[src/rtl/ctrl_pipe.sv]
// Execute-stage control pipeline: condition evaluation, multi-cycle stall FSM,
// post-execute control shift chain and the architectural N/Z/C/V plus sticky flag register.
module ctrl_pipe #(
  parameter int              CW        = 16,
  parameter int              FW        = 5,
  parameter int              NPOST     = 2,
  parameter int              MULCYC    = 3,
  parameter logic [CW-1:0]   GATE_MASK = 16'h000F,
  parameter int              BR_BIT    = 0
) (
  input  logic                clk,
  input  logic                reset,
  input  logic [CW-1:0]       ctrl_d,
  input  logic [3:0]          cond_d,
  input  logic                valid_d,
  input  logic [1:0]          flagw_d,
  input  logic                sat_d,
  input  logic                long_d,
  input  logic                flush_e,
  input  logic [FW-1:0]       alu_flags,
  input  logic                clr_sticky,
  output logic [CW-1:0]       ctrl_e,
  output logic                valid_e,
  output logic                cond_ex_e,
  output logic                branch_taken_e,
  output logic                stall_req,
  output logic [NPOST*CW-1:0] ctrl_post,
  output logic [NPOST-1:0]    valid_post,
  output logic [FW-1:0]       flags
);

  localparam int          CNTW     = $clog2(MULCYC) + 1;
  localparam logic        LONG_EN  = (MULCYC > 1);
  localparam logic [CNTW-1:0] CNT_LOAD = CNTW'((MULCYC > 1) ? (MULCYC - 2) : 0);

  typedef enum logic {IDLE, BUSY} state_t;

  state_t          state;
  logic [CNTW-1:0] cnt;
  logic [3:0]      cond_e;
  logic [1:0]      flagw_e;
  logic            sat_e;
  logic            long_e;
  logic [FW-1:0]   flags_reg;
  logic [FW-1:0]   flags_next;
  logic            start_long;
  logic            complete;
  logic            commit;
  logic [CW-1:0]   post_ctrl  [NPOST];
  logic            post_valid [NPOST];

  function automatic logic cond_pass(input logic [3:0] c, input logic n, input logic z,
                                     input logic cf, input logic v);
    logic r;
    case (c)
      4'h0:    r = z;
      4'h1:    r = !z;
      4'h2:    r = cf;
      4'h3:    r = !cf;
      4'h4:    r = n;
      4'h5:    r = !n;
      4'h6:    r = v;
      4'h7:    r = !v;
      4'h8:    r = cf && !z;
      4'h9:    r = !cf || z;
      4'hA:    r = (n == v);
      4'hB:    r = (n != v);
      4'hC:    r = !z && (n == v);
      4'hD:    r = z || (n != v);
      default: r = 1'b1;
    endcase
    return r;
  endfunction

  assign cond_ex_e = cond_pass(cond_e, flags_reg[3], flags_reg[2], flags_reg[1], flags_reg[0]);

  // A long op that passes its condition occupies E for MULCYC cycles; E is frozen meanwhile.
  assign start_long = (state == IDLE) && valid_e && long_e && cond_ex_e && LONG_EN;
  assign complete   = ((state == IDLE) && !start_long) || ((state == BUSY) && (cnt == '0));
  assign stall_req  = start_long || ((state == BUSY) && (cnt != '0));
  assign commit     = complete && valid_e && cond_ex_e;

  assign branch_taken_e = commit && ctrl_e[BR_BIT];

  always_ff @(posedge clk) begin
    if (!reset) begin
      ctrl_e  <= '0;
      cond_e  <= '0;
      valid_e <= 1'b0;
      flagw_e <= '0;
      sat_e   <= 1'b0;
      long_e  <= 1'b0;
    end else if (!stall_req) begin
      if (flush_e) begin
        ctrl_e  <= '0;
        cond_e  <= '0;
        valid_e <= 1'b0;
        flagw_e <= '0;
        sat_e   <= 1'b0;
        long_e  <= 1'b0;
      end else begin
        ctrl_e  <= ctrl_d;
        cond_e  <= cond_d;
        valid_e <= valid_d;
        flagw_e <= flagw_d;
        sat_e   <= sat_d;
        long_e  <= long_d;
      end
    end
  end

  always_ff @(posedge clk) begin
    if (!reset) begin
      state <= IDLE;
      cnt   <= '0;
    end else begin
      case (state)
        IDLE: begin
          if (start_long) begin
            state <= BUSY;
            cnt   <= CNT_LOAD;
          end
        end
        BUSY: begin
          if (cnt == '0) state <= IDLE;
          else           cnt   <= cnt - 1'b1;
        end
        default: state <= IDLE;
      endcase
    end
  end

  // Sticky bits: clear request and a same-cycle set resolve per bit in favour of the set.
  always_comb begin
    flags_next = flags_reg;
    if (commit) begin
      if (flagw_e[1]) flags_next[3:2] = alu_flags[3:2];
      if (flagw_e[0]) flags_next[1:0] = alu_flags[1:0];
    end
    flags_next[FW-1:4] = (clr_sticky ? '0 : flags_reg[FW-1:4])
                       | ((commit && sat_e) ? alu_flags[FW-1:4] : '0);
  end

  always_ff @(posedge clk) begin
    if (!reset) flags_reg <= '0;
    else        flags_reg <= flags_next;
  end

  assign flags = flags_reg;

  always_ff @(posedge clk) begin
    if (!reset) begin
      post_ctrl[0]  <= '0;
      post_valid[0] <= 1'b0;
    end else if (complete) begin
      post_ctrl[0]  <= ctrl_e & (~GATE_MASK | {CW{cond_ex_e}});
      post_valid[0] <= valid_e;
    end else begin
      post_ctrl[0]  <= '0;
      post_valid[0] <= 1'b0;
    end
  end

  genvar gi;
  generate
    for (gi = 1; gi < NPOST; gi++) begin : g_post
      always_ff @(posedge clk) begin
        if (!reset) begin
          post_ctrl[gi]  <= '0;
          post_valid[gi] <= 1'b0;
        end else begin
          post_ctrl[gi]  <= post_ctrl[gi-1];
          post_valid[gi] <= post_valid[gi-1];
        end
      end
    end
    for (gi = 0; gi < NPOST; gi++) begin : g_out
      assign ctrl_post[gi*CW +: CW] = post_ctrl[gi];
      assign valid_post[gi]         = post_valid[gi];
    end
  endgenerate

endmodule

[config.mk]
export PLATFORM = ihp-sg13g2
export DESIGN_NAME = ctrl_pipe
export DESIGN_NICKNAME = d
export VERILOG_FILES = /design/src/rtl/ctrl_pipe.sv
export SDC_FILE = /design/constraint.sdc
export NUM_CORES = 1
export LEC_CHECK = 0
export ABC_AREA = 1
export BUFFER_PORTS_ARGS = -buffer_cell sg13g2_buf_2
export CORE_MARGIN = 25
export CORE_UTILIZATION = 53
export DETAILED_ROUTE_END_ITERATION = 10
export PLACE_DENSITY_LB_ADDON = 0.15
export SYNTH_ARGS = -nofsm -noshare
export SYNTH_HDL_FRONTEND = slang
export SYNTH_SLANG_ARGS = --single-unit
[constraint.sdc]
create_clock -name clk -period 3.1 [get_ports clk]
set_input_delay 0.465 -clock clk [delete_from_list [all_inputs] [get_ports clk]]
set_output_delay 0.465 -clock clk [all_outputs]
set_load 0.005 [all_outputs]
==> flow_summary.json, run 1 <==
{
  "status": "finished, violations left",
  "violations": "fanout limit",
  "slowest_stage": "dfrbpq_1",
  "final_layout_size_suffix_gt1_share_pct": 24.3,
  "rr_startpoint": "flags[3]$_SDFFE_PN0P_",
  "die_w_um": 152,
  "dpl.hpwl_um": 9040,
  "nets": 550,
  "fmaxAchievable_mhz": 481,
  "ant_nets": 0,
  "grt_pass1_wl_um": 17400,
  "vias": 2407,
  "cts_max_path_buffers": 2,
  "max-vdd-ir-drop_mv": 3.37,
  "pwr-share-clk_pct": 33.1,
  "track_usage_pct": 6.81,
  "cp.arrival_ns": 1.62,
  "vias_per_cell": 4.58,
  "core_um2": 9950,
  "switching_share_pct": 15.4,
  "setup_tns_ns": 0,
  "power_leakage_nw": 203,
  "min_path_cells": 2,
  "finalMaxSlewViolations": 0,
  "crit_type": "register to primary output",
  "r2r_cells": 16,
  "crit_path_end_kind": "primary output",
  "cts_tree": "done",
  "avgSynthCellArea_um2": 16.5,
  "r2r_end": "ctrl_e[8]$_SDFFE_PN0N_",
  "p_sw_uw": 300,
  "setup_violations": 0,
  "antenna_found_initial": 0,
  "final_cells": 526,
  "wire_per_inst_um": 21.0,
  "cts_max_level": 4,
  "nWellTaps": 0,
  "maxCapViolations": 0,
  "ys_ff_latch": 68,
  "syn_to_final_growth_pct": 31.3,
  "clk_latency_ns": 0.33,
  "die-area_um2": 23100,
  "cts_resized": 0,
  "drt_wl_total_um": 11000,
  "cts.sink_count": 68,
  "skew_ns": 0.00759,
  "crit_chain": "inv_1 -> nand2_1 -> nand2_1 -> nand2_1 -> nand3_1 -> a21oi_1 -> nand2_1 -> nand2_2 -> nand2_1 -> nor3_2 -> and2_1 -> buf_2",
  "power_frac_seq_pct": 62.5,
  "seq_area_frac_synth_pct": 60.2,
  "drv_fanout": 1,
  "powerDensity_nw_per_um2": 269,
  "grt_pass1_vias": 2544,
  "grt_max_degree": 17,
  "min_from": "post_ctrl[0][8]$_SDFF_PP0_",
  "rows": 26,
  "synthCells": 335,
  "dp.cells": 497,
  "drc": 0,
  "min_period_over_period_pct": 67.1,
  "hold_class": "register to register",
  "yosys_most_used_dff": "dfrbpq_1",
  "reg2reg_slack_ns": 1.32,
  "worst_pin_slew_ns": 0.276,
  "max_stage_delay_ns": 0.23,
  "cts_buffers": 17,
  "internal_power_mw": 1.65,
  "synth_area_um2": 5530,
  "yosys_warnings": 1,
  "ys_types": 22,
  "cts_setup_buffers": 0,
  "cp.required_ns": 2.63,
  "rsz0062_at_grt": "false",
  "period_minus_slack_ns": 2.08,
  "clockRootBuffer": "buf_4",
  "final-hold-violation-count": 0,
  "wl_metal2_um": 6070,
  "hold-path-endpoint": "post_ctrl[1][8]$_SDFF_PN0_",
  "max_slew_margin_pct": 89.0,
  "multiInputGateArea_um2": 1760,
  "diodes": 0,
  "crit_fanout": 8,
  "startpoint_type": "register",
  "fillers": 500,
  "wl_metal4_um": 208,
  "portBuffers": 92,
  "ctsHoldBuffers": 0,
  "p_comb_share_pct": 4.4,
  "crit_top_cell": "nand2_1",
  "wl_metal3_um": 4750,
  "dr.pass1.iters": 4,
  "drt_first_iter_violations": 223,
  "grt_overflow_total": 0,
  "cts.clk_slew.worst_paths_ns": 0.03,
  "register_area_um2": 3330,
  "gp_congestion": 0.523,
  "start_util_pct": 55.6,
  "largest_reg_flops": 32,
  "io_pins": 93,
  "die_h_um": 152
}
==> power groups by stage <==
| stage | combinational (mW) | sequential [mW] | clock (mW) |
|---|---|---|---|
| 6_report | 0.0858 | 1.22 | 0.646 |
| 5_1_grt | 0.0972 | 1.22 | 0.701 |
| 4_1_cts | 0.0859 | 1.22 | 0.657 |
| 3_5_place_dp | 0.0859 | 1.23 | 0 |
| 3_3_place_gp | 0.0835 | 1.23 | 0 |
| 2_1_floorplan | 0.0487 | 1.23 | 0 |
==> synth_stat cells (4+ instances only) <==
master | number | area (µm²)
nand2_2 | 4 | 43.5
buf_1 | 10 | 72.6
nor3_1 | 4 | 36.3
nand2_1 | 100 | 726
dfrbpq_1 | 68 | 3330
inv_1 | 41 | 223
nand3_1 | 39 | 354
nor2b_2 | 11 | 140
buf_8 | 4 | 94.3
nor2b_1 | 33 | 299
a21oi_1 | 5 | 45.4
==> area by class of cell <==
type	count	area share, %
inverter	43	3.37
clock inverter	12	0.900
timing repair buffer	111	13.4
clock buffer	17	5.40
sequential	68	45.9
tie	68	6.80
multi-input combinational	207	24.3
==> metrics by stage <==
stage | hold WS, ns | power, mW | utilization [%] | area, µm² | worst slack [ns]
CTS | 0.266 | 1.96 | 72.9 | 7260 | 0.988
detailed placement | 0.256 | 1.32 | 68.4 | 6800 | 1.32
global route | 0.270 | 2.02 | 72.9 | 7260 | 0.767
finish | 0.265 | 1.95 | 72.9 | 7260 | 1.02
global placement | 0.254 | 1.32 | 68.4 | 6800 | 1.41
floorplan | 0.249 | 1.28 | - | 6020 | 1.66
==> how the worst max path moves through the flow <==
stage	startpoint	end
after floorplan	cond_e[1]$_SDFFE_PN0N_	branch_taken_e
after global placement	cond_e[1]$_SDFFE_PN0N_	ctrl_e[10]$_SDFFE_PN0N_
after detailed placement	flags[0]$_SDFFE_PN0P_	ctrl_e[15]$_SDFFE_PN0N_
after CTS	flags[0]$_SDFFE_PN0P_	branch_taken_e
after global routing	flags[3]$_SDFFE_PN0P_	branch_taken_e
final	flags[3]$_SDFFE_PN0P_	branch_taken_e
==> cell families (layout without fill, tap and decap cells) <==
logic type | count (synthesis) | in the layout | share of synthesized area [%]
and+or+nand+nor | 197 | 197 | 30.0
buffers and inverters | 59 | 183 | 7.78
DFF | 68 | 68 | 60.2
other | 1 | 68 | 0.131
AOI/OAI and AO/OA | 8 | 8 | 1.34
xor gates and xnor gates | 2 | 2 | 0.525
==> per-layer routing <==
layer	track usage (%)	vias up	part of all wire, %
Metal1	-	1376	-
Metal2	17.9	996	55
Metal5	0	-	0
Metal4	0	0	1.9
Metal3	10.2	35	43
==> placed cells by master, fill, tap and decap left out, types with 2 or more instances in the layout <==
cell,n
o21ai_1,2
a21oi_1,5
nand2_1,100
tiehi,68
nor3_1,4
dfrbpq_1,68
inv_1,53
buf_8,16
nand3_1,39
nand2_2,4
nor2b_2,11
buf_2,92
nor2_1,2
nor2b_1,33
xor2_1,2
buf_1,19
inv_4,2
==> worst max-delay path: cells and delay by family (launching register included) <==
kind / cells / cell delay [ns]
DFF: 1 / 0.23
buffers and inverters: 2 / 0.14
and+or+nand+nor: 9 / 0.84
AOI/OAI and AO/OA: 1 / 0.08
Power figures use the tool's default switching activity.
==> run 2: changes to the inputs <==
Settings changed: ABC_AREA 1 to 0, CORE_UTILIZATION 53 to 52.
Clock period 3.1 ns to 2.15 ns, I/O delays scaled along.
==> run 2 against run 1 <==
Compared with the run above:
- the flow still finishes with violations (fanout limit)
- clock power increased by 44%
- cell count decreased by 8.7%
- power increased by 43%
- core utilization decreased by 1.7 points
- non-clock buffer count increased by 9
- register-to-register slack got worse by 0.91 ns
- area after synthesis decreased by 2.2%
- via count decreased by 2.2%
- sequential share of layout area increased by 1.1 points
- worst setup slack got worse by 0.85 ns
- clock-buffer cell count unchanged
- critical path type unchanged
==> flow_summary.json, run 2 <==
{
  "pwr-share-clk_pct": 33.3,
  "skew_ns": 0.00382,
  "grt_overflow_total": 0,
  "drt_first_iter_violations": 148,
  "maxCapViolations": 0,
  "rows": 26,
  "slowest_stage": "dfrbpq_1",
  "ys_types": 28,
  "switching_share_pct": 15.3,
  "crit_type": "register to primary output",
  "crit_family": "buffers and inverters",
  "ant_nets": 0,
  "fmaxAchievable_mhz": 504,
  "io_pins": 93,
  "max-vdd-ir-drop_mv": 5.72,
  "hold_class": "primary input to register",
  "grt_pass1_wl_um": 17000,
  "startpoint_type": "register",
  "max_stage_delay_ns": 0.21,
  "final_layout_size_suffix_gt1_share_pct": 23.3,
  "synth_area_um2": 5410,
  "clockRootBuffer": "buf_4",
  "p_comb_share_pct": 3.9,
  "crit_path_end_kind": "primary output",
  "fin_area_um2": 7090,
  "fillers": 475,
  "antenna_found_initial": 0,
  "grt_max_degree": 17,
  "period_minus_slack_ns": 1.98,
  "total_power_mw": 2.80,
  "core_um2": 9950,
  "dpl_cell_area_um2": 6590,
  "layout.cells.most_common": "buf_2",
  "syn_to_final_growth_pct": 31.2,
  "pre_cts_slack_ns": 0.458,
  "reg2reg_slack_ns": 0.41,
  "grt_pass1_vias": 2441,
  "crit_fanout": 8,
  "die-area_um2": 23100,
  "yosys_warnings": 1,
  "vias_per_cell": 4.91,
  "gp_congestion": 0.513,
  "final_cell_mix": "buf_2, dfrbpq_1, tiehi",
  "synthCells": 283,
  "wl_metal3_um": 4900,
  "ctsHoldBuffers": 0,
  "drv_fanout": 1,
  "largest_reg_flops": 32,
  "cts.clk_slew.worst_paths_ns": 0.03,
  "yosys_most_used_dff": "dfrbpq_1",
  "yosysMostFrequentCell": "dfrbpq_1",
  "finalMaxSlewViolations": 0,
  "cts_max_level": 4,
  "max_slew_margin_pct": 87.6,
  "cts_buffers": 17,
  "die_h_um": 152,
  "drt_wl_total_um": 11100,
  "nWellTaps": 0,
  "fin_util_pct": 71.3,
  "drc": 0,
  "final-hold-violation-count": 0,
  "seq_area_frac_synth_pct": 61.6,
  "synth_area_leaders": "dfrbpq_1, and2_1, nand4_1, o21ai_1, inv_1",
  "cp.arrival_ns": 1.66,
  "portBuffers": 92,
  "wl_metal4_um": 178,
  "violations": "fanout limit",
  "clk_latency_ns": 0.33,
  "vias": 2355,
  "fin_ws_ns": 0.165,
  "crit_top_cell": "buf_1",
  "cts.sink_count": 68,
  "wl_metal2_um": 6040,
  "setup_violations": 0,
  "cts_tree": "done",
  "avgSynthCellArea_um2": 19.1,
  "synth.top_cell.area_share_pct": 61.6,
  "synth_area_leader_cell": "dfrbpq_1",
  "powerDensity_nw_per_um2": 394,
  "ys_ff_latch": 68,
  "crit_chain": "buf_1 -> or3_1 -> a21oi_1 -> o21ai_1 -> a21o_1 -> buf_1 -> nand3_1 -> buf_2",
  "netlist_top_cells_count": "dfrbpq_1, and2_1, inv_1, o21ai_1, nand4_1",
  "internal_power_mw": 2.37,
  "die_w_um": 152,
  "dr.pass1.iters": 4,
  "path_buf_inv": 3,
  "wire_per_inst_um": 23.2,
  "min_period_over_period_pct": 92.3,
  "nets": 504,
  "cts_max_path_buffers": 2,
  "worst_pin_slew_ns": 0.310,
  "status": "finished, violations left",
  "track_usage_pct": 6.69,
  "diodes": 0,
  "power_leakage_nw": 217,
  "start_util_pct": 54.3,
  "cp.required_ns": 1.83,
  "power_frac_seq_pct": 62.8,
  "dpl.hpwl_um": 8870,
  "p_sw_uw": 427
}
[run 2: tightest hold or removal path, stage by stage]
cell,delay [ns]
buf_2,0.06
nand4_1,0.04
o21ai_1,0.04
[run 2: final timing paths]
path | end | startpoint | cells past startpoint
setup / recovery | stall_req | cond_e[3]$_SDFFE_PN0N_ | 8
hold reg to reg | post_ctrl[1][12]$_SDFF_PN0_ | post_ctrl[0][12]$_SDFF_PP0_ | 1
setup reg to reg | ctrl_e[10]$_SDFFE_PN0N_ | cond_e[3]$_SDFFE_PN0N_ | 10
hold / removal | ctrl_e[14]$_SDFFE_PN0N_ | ctrl_d[14] | 3
[run 2: repair_timing]
item | in CTS | in global routing
endpoints found under the setup margin | 0 | 1
resized for setup | 0 | 0
setup buffers | 0 | 6
[run 2: through the flow]
step | hold WS [ns] | TNS (ns) | std cells
floorplan | 0.258 | 0 | 350
global placement | 0.261 | 0 | 445
detailed placement | 0.262 | 0 | 445
CTS | 0.141 | 0 | 474
global route | 0.135 | -0.00467 | 480
finish | 0.155 | 0 | 480
[run 2: logic make-up (layout without fill, tap and decap cells)]
kind of cell	after synthesis	after routing	share of synthesized area, %
flops	68	68	61.6
buf+inv	51	181	8.69
simple gates	113	113	20.0
xor+xnor	1	1	0.268
mux	5	5	1.68
compound gates	44	44	7.61
other cells	1	68	0.134
[run 2: metal layers]
layer	global-route usage, %	vias to the layer above	part of all wire [%]
Metal1	-	1314	-
Metal2	17.0	993	54
Metal3	10.5	48	44
Metal4	0	0	1.6
Metal5	0	-	0
[run 2: power groups by stage]
stage               registers [mW]  logic (mW)  clock network (mW)
finish                        1.76       0.109               0.932
global route                  1.76       0.124                1.01
detailed placement            1.77       0.108                   0
floorplan                     1.77      0.0598                   0
CTS                           1.76       0.109               0.953
global placement              1.77       0.105                   0
[run 2: cell type report]
type / instances / area [µm²] / share of cell area (%)
Clock buffer: 17 / 392 / 5.52
Clock inverter: 12 / 65.3 / 0.921
Inverter: 32 / 174 / 2.46
Multi-Input combinational cell: 163 / 1600 / 22.6
Sequential cell: 68 / 3330 / 47.0
Tie cell: 68 / 494 / 6.96
Timing Repair Buffer: 120 / 1040 / 14.6
==> run 3: changes to the inputs <==
Settings changed: CORE_UTILIZATION 52 to 53.
Clock period 2.15 ns to 2.4 ns, I/O delays scaled along.
==> run 3 against run 2 <==
Compared with the run above:
- the run still ends with fanout limit unresolved
- routed wire length up 1.2%
- sequential share of layout area increased by 0.34 points
- worst setup slack improved by 0.18 ns
- worst hold slack gained 0.041 ns
- non-clock buffer count fell by 7
- via count rose by 1.4%
- critical path depth down 1
- cell count decreased by 1.5%
- core utilization is 0.17 points higher
- combinational power decreased by 10%
- largest cell class unchanged
- highest routed layer unchanged
==> flow_summary.json, run 3 (synthesized netlist as in run 2, its figures left out) <==
{
  "final_cell_mix": "buf_2, dfrbpq_1, tiehi",
  "cp.arrival_ns": 1.70,
  "wl_metal2_um": 6040,
  "fmaxAchievable_mhz": 486,
  "grt_pass1_wl_um": 17000,
  "cp.required_ns": 2.04,
  "rsz0062_at_grt": "false",
  "drv_fanout": 1,
  "multiInputGateArea_um2": 1600,
  "final_layout_size_suffix_gt1_share_pct": 23.7,
  "register_area_um2": 3330,
  "drt_first_iter_violations": 243,
  "layout.cells.most_common": "buf_2",
  "grt_pass1_vias": 2430,
  "dr.pass1.iters": 4,
  "core_um2": 9860,
  "status": "finished, violations left",
  "maxCapViolations": 0,
  "cts.clk_slew.worst_paths_ns": 0.03,
  "fillers": 466,
  "vias": 2387,
  "dr.max_layer_used": "Metal4",
  "nets": 497,
  "startpoint_type": "register",
  "portBuffers": 92,
  "cts_tree": "done",
  "io_pins": 93,
  "crit_family": "simple AND/OR/NAND/NOR gates",
  "crit_type": "register to primary output",
  "die_w_um": 151,
  "max_slew_margin_pct": 85.1,
  "wl_metal4_um": 413,
  "final-hold-violation-count": 0,
  "gp_congestion": 0.539,
  "path_buf_inv": 2,
  "skew_ns": 0.00313,
  "ant_nets": 0,
  "fin_ws_ns": 0.344,
  "syn_to_final_growth_pct": 30.2,
  "diodes": 0,
  "clockRootBuffer": "buf_4",
  "track_usage_pct": 7.07,
  "nWellTaps": 0,
  "rows": 26,
  "worst_pin_slew_ns": 0.373,
  "die-area_um2": 22800,
  "wire_per_inst_um": 23.8,
  "wl_metal3_um": 4800,
  "pre_cts_slack_ns": 0.706,
  "setup_violations": 0,
  "cts_max_level": 4,
  "violations": "fanout limit",
  "drt_wl_total_um": 11300,
  "largest_reg_flops": 32,
  "cts_setup_buffers": 0,
  "power_leakage_nw": 215,
  "grt_max_degree": 17,
  "cts_max_path_buffers": 2,
  "hold_class": "primary input to register",
  "max_stage_delay_ns": 0.35,
  "min_period_over_period_pct": 85.7,
  "vias_per_cell": 5.05,
  "period_minus_slack_ns": 2.06,
  "grt_overflow_total": 0,
  "cts_buffers": 17,
  "crit_chain": "buf_1 -> nand2_1 -> a21oi_1 -> a21o_1 -> nand4_1 -> nand3_1 -> buf_2",
  "finalMaxSlewViolations": 0,
  "drc": 0,
  "start_util_pct": 54.9,
  "cts.sink_count": 68,
  "crit_fanout": 8,
  "antenna_found_initial": 0,
  "crit_path_end_kind": "primary output",
  "die_h_um": 151,
  "cts_resized": 0,
  "max-vdd-ir-drop_mv": 4.31,
  "setup_tns_ns": 0,
  "clk_latency_ns": 0.33,
  "dpl.hpwl_um": 9120,
  "ctsHoldBuffers": 0,
  "powerDensity_nw_per_um2": 355,
  "slowest_stage": "nand4_1"
}
## run 3: worst paths after layout
| kind | from | end | slack (ns) | depth (start not counted) |
|---|---|---|---|---|
| hold / removal | ctrl_d[13] | ctrl_e[13]$_SDFFE_PN0N_ | 0.20 | 3 |
| hold reg to reg | post_ctrl[0][2]$_SDFF_PP0_ | post_ctrl[1][2]$_SDFF_PN0_ | 0.27 | 1 |
| setup / recovery | cond_e[2]$_SDFFE_PN0N_ | stall_req | 0.34 | 7 |
| setup reg to reg | cond_e[2]$_SDFFE_PN0N_ | post_ctrl[0][12]$_SDFF_PP0_ | 0.69 | 8 |
## run 3: cell type report
| type | instances | area share [%] |
|---|---|---|
| clock buffers | 17 | 5.56 |
| flip-flops and latches | 68 | 47.3 |
| inverters | 32 | 2.47 |
| clock inverters | 12 | 0.927 |
| repair buffers | 113 | 14.0 |
| multi-input cells | 163 | 22.7 |
| tie cells | 68 | 7.01 |
## run 3: tightest hold or removal path, stage by stage
cell and delay [ns]:
buf_2 0.06, nand4_1 0.04, o21ai_1 0.04
## run 3: per-stage QoR
step / utilization [%] / cells / power [mW] / cell area (µm²) / hold slack [ns]
2_1_floorplan: - / 350 / 1.64 / 5890 / 0.258
3_3_place_gp: 66.8 / 444 / 1.68 / 6590 / 0.260
3_5_place_dp: 66.8 / 444 / 1.68 / 6590 / 0.263
4_1_cts: 71.4 / 473 / 2.52 / 7040 / 0.182
5_1_grt: 71.4 / 473 / 2.59 / 7040 / 0.169
6_report: 71.4 / 473 / 2.50 / 7040 / 0.197
## run 3: per-layer routing
| metal | up-vias | track usage, % |
|---|---|---|
| Metal2 | 1011 | 18.1 |
| Metal5 | - | 0 |
| Metal1 | 1312 | - |
| Metal4 | 0 | 0.411 |
| Metal3 | 64 | 10.7 |
## run 3: power by group
part           internal, mW  switching [mW]
clock network         0.516           0.312
logic                0.0429          0.0548
registers              1.56         0.00963
total                  2.12           0.377
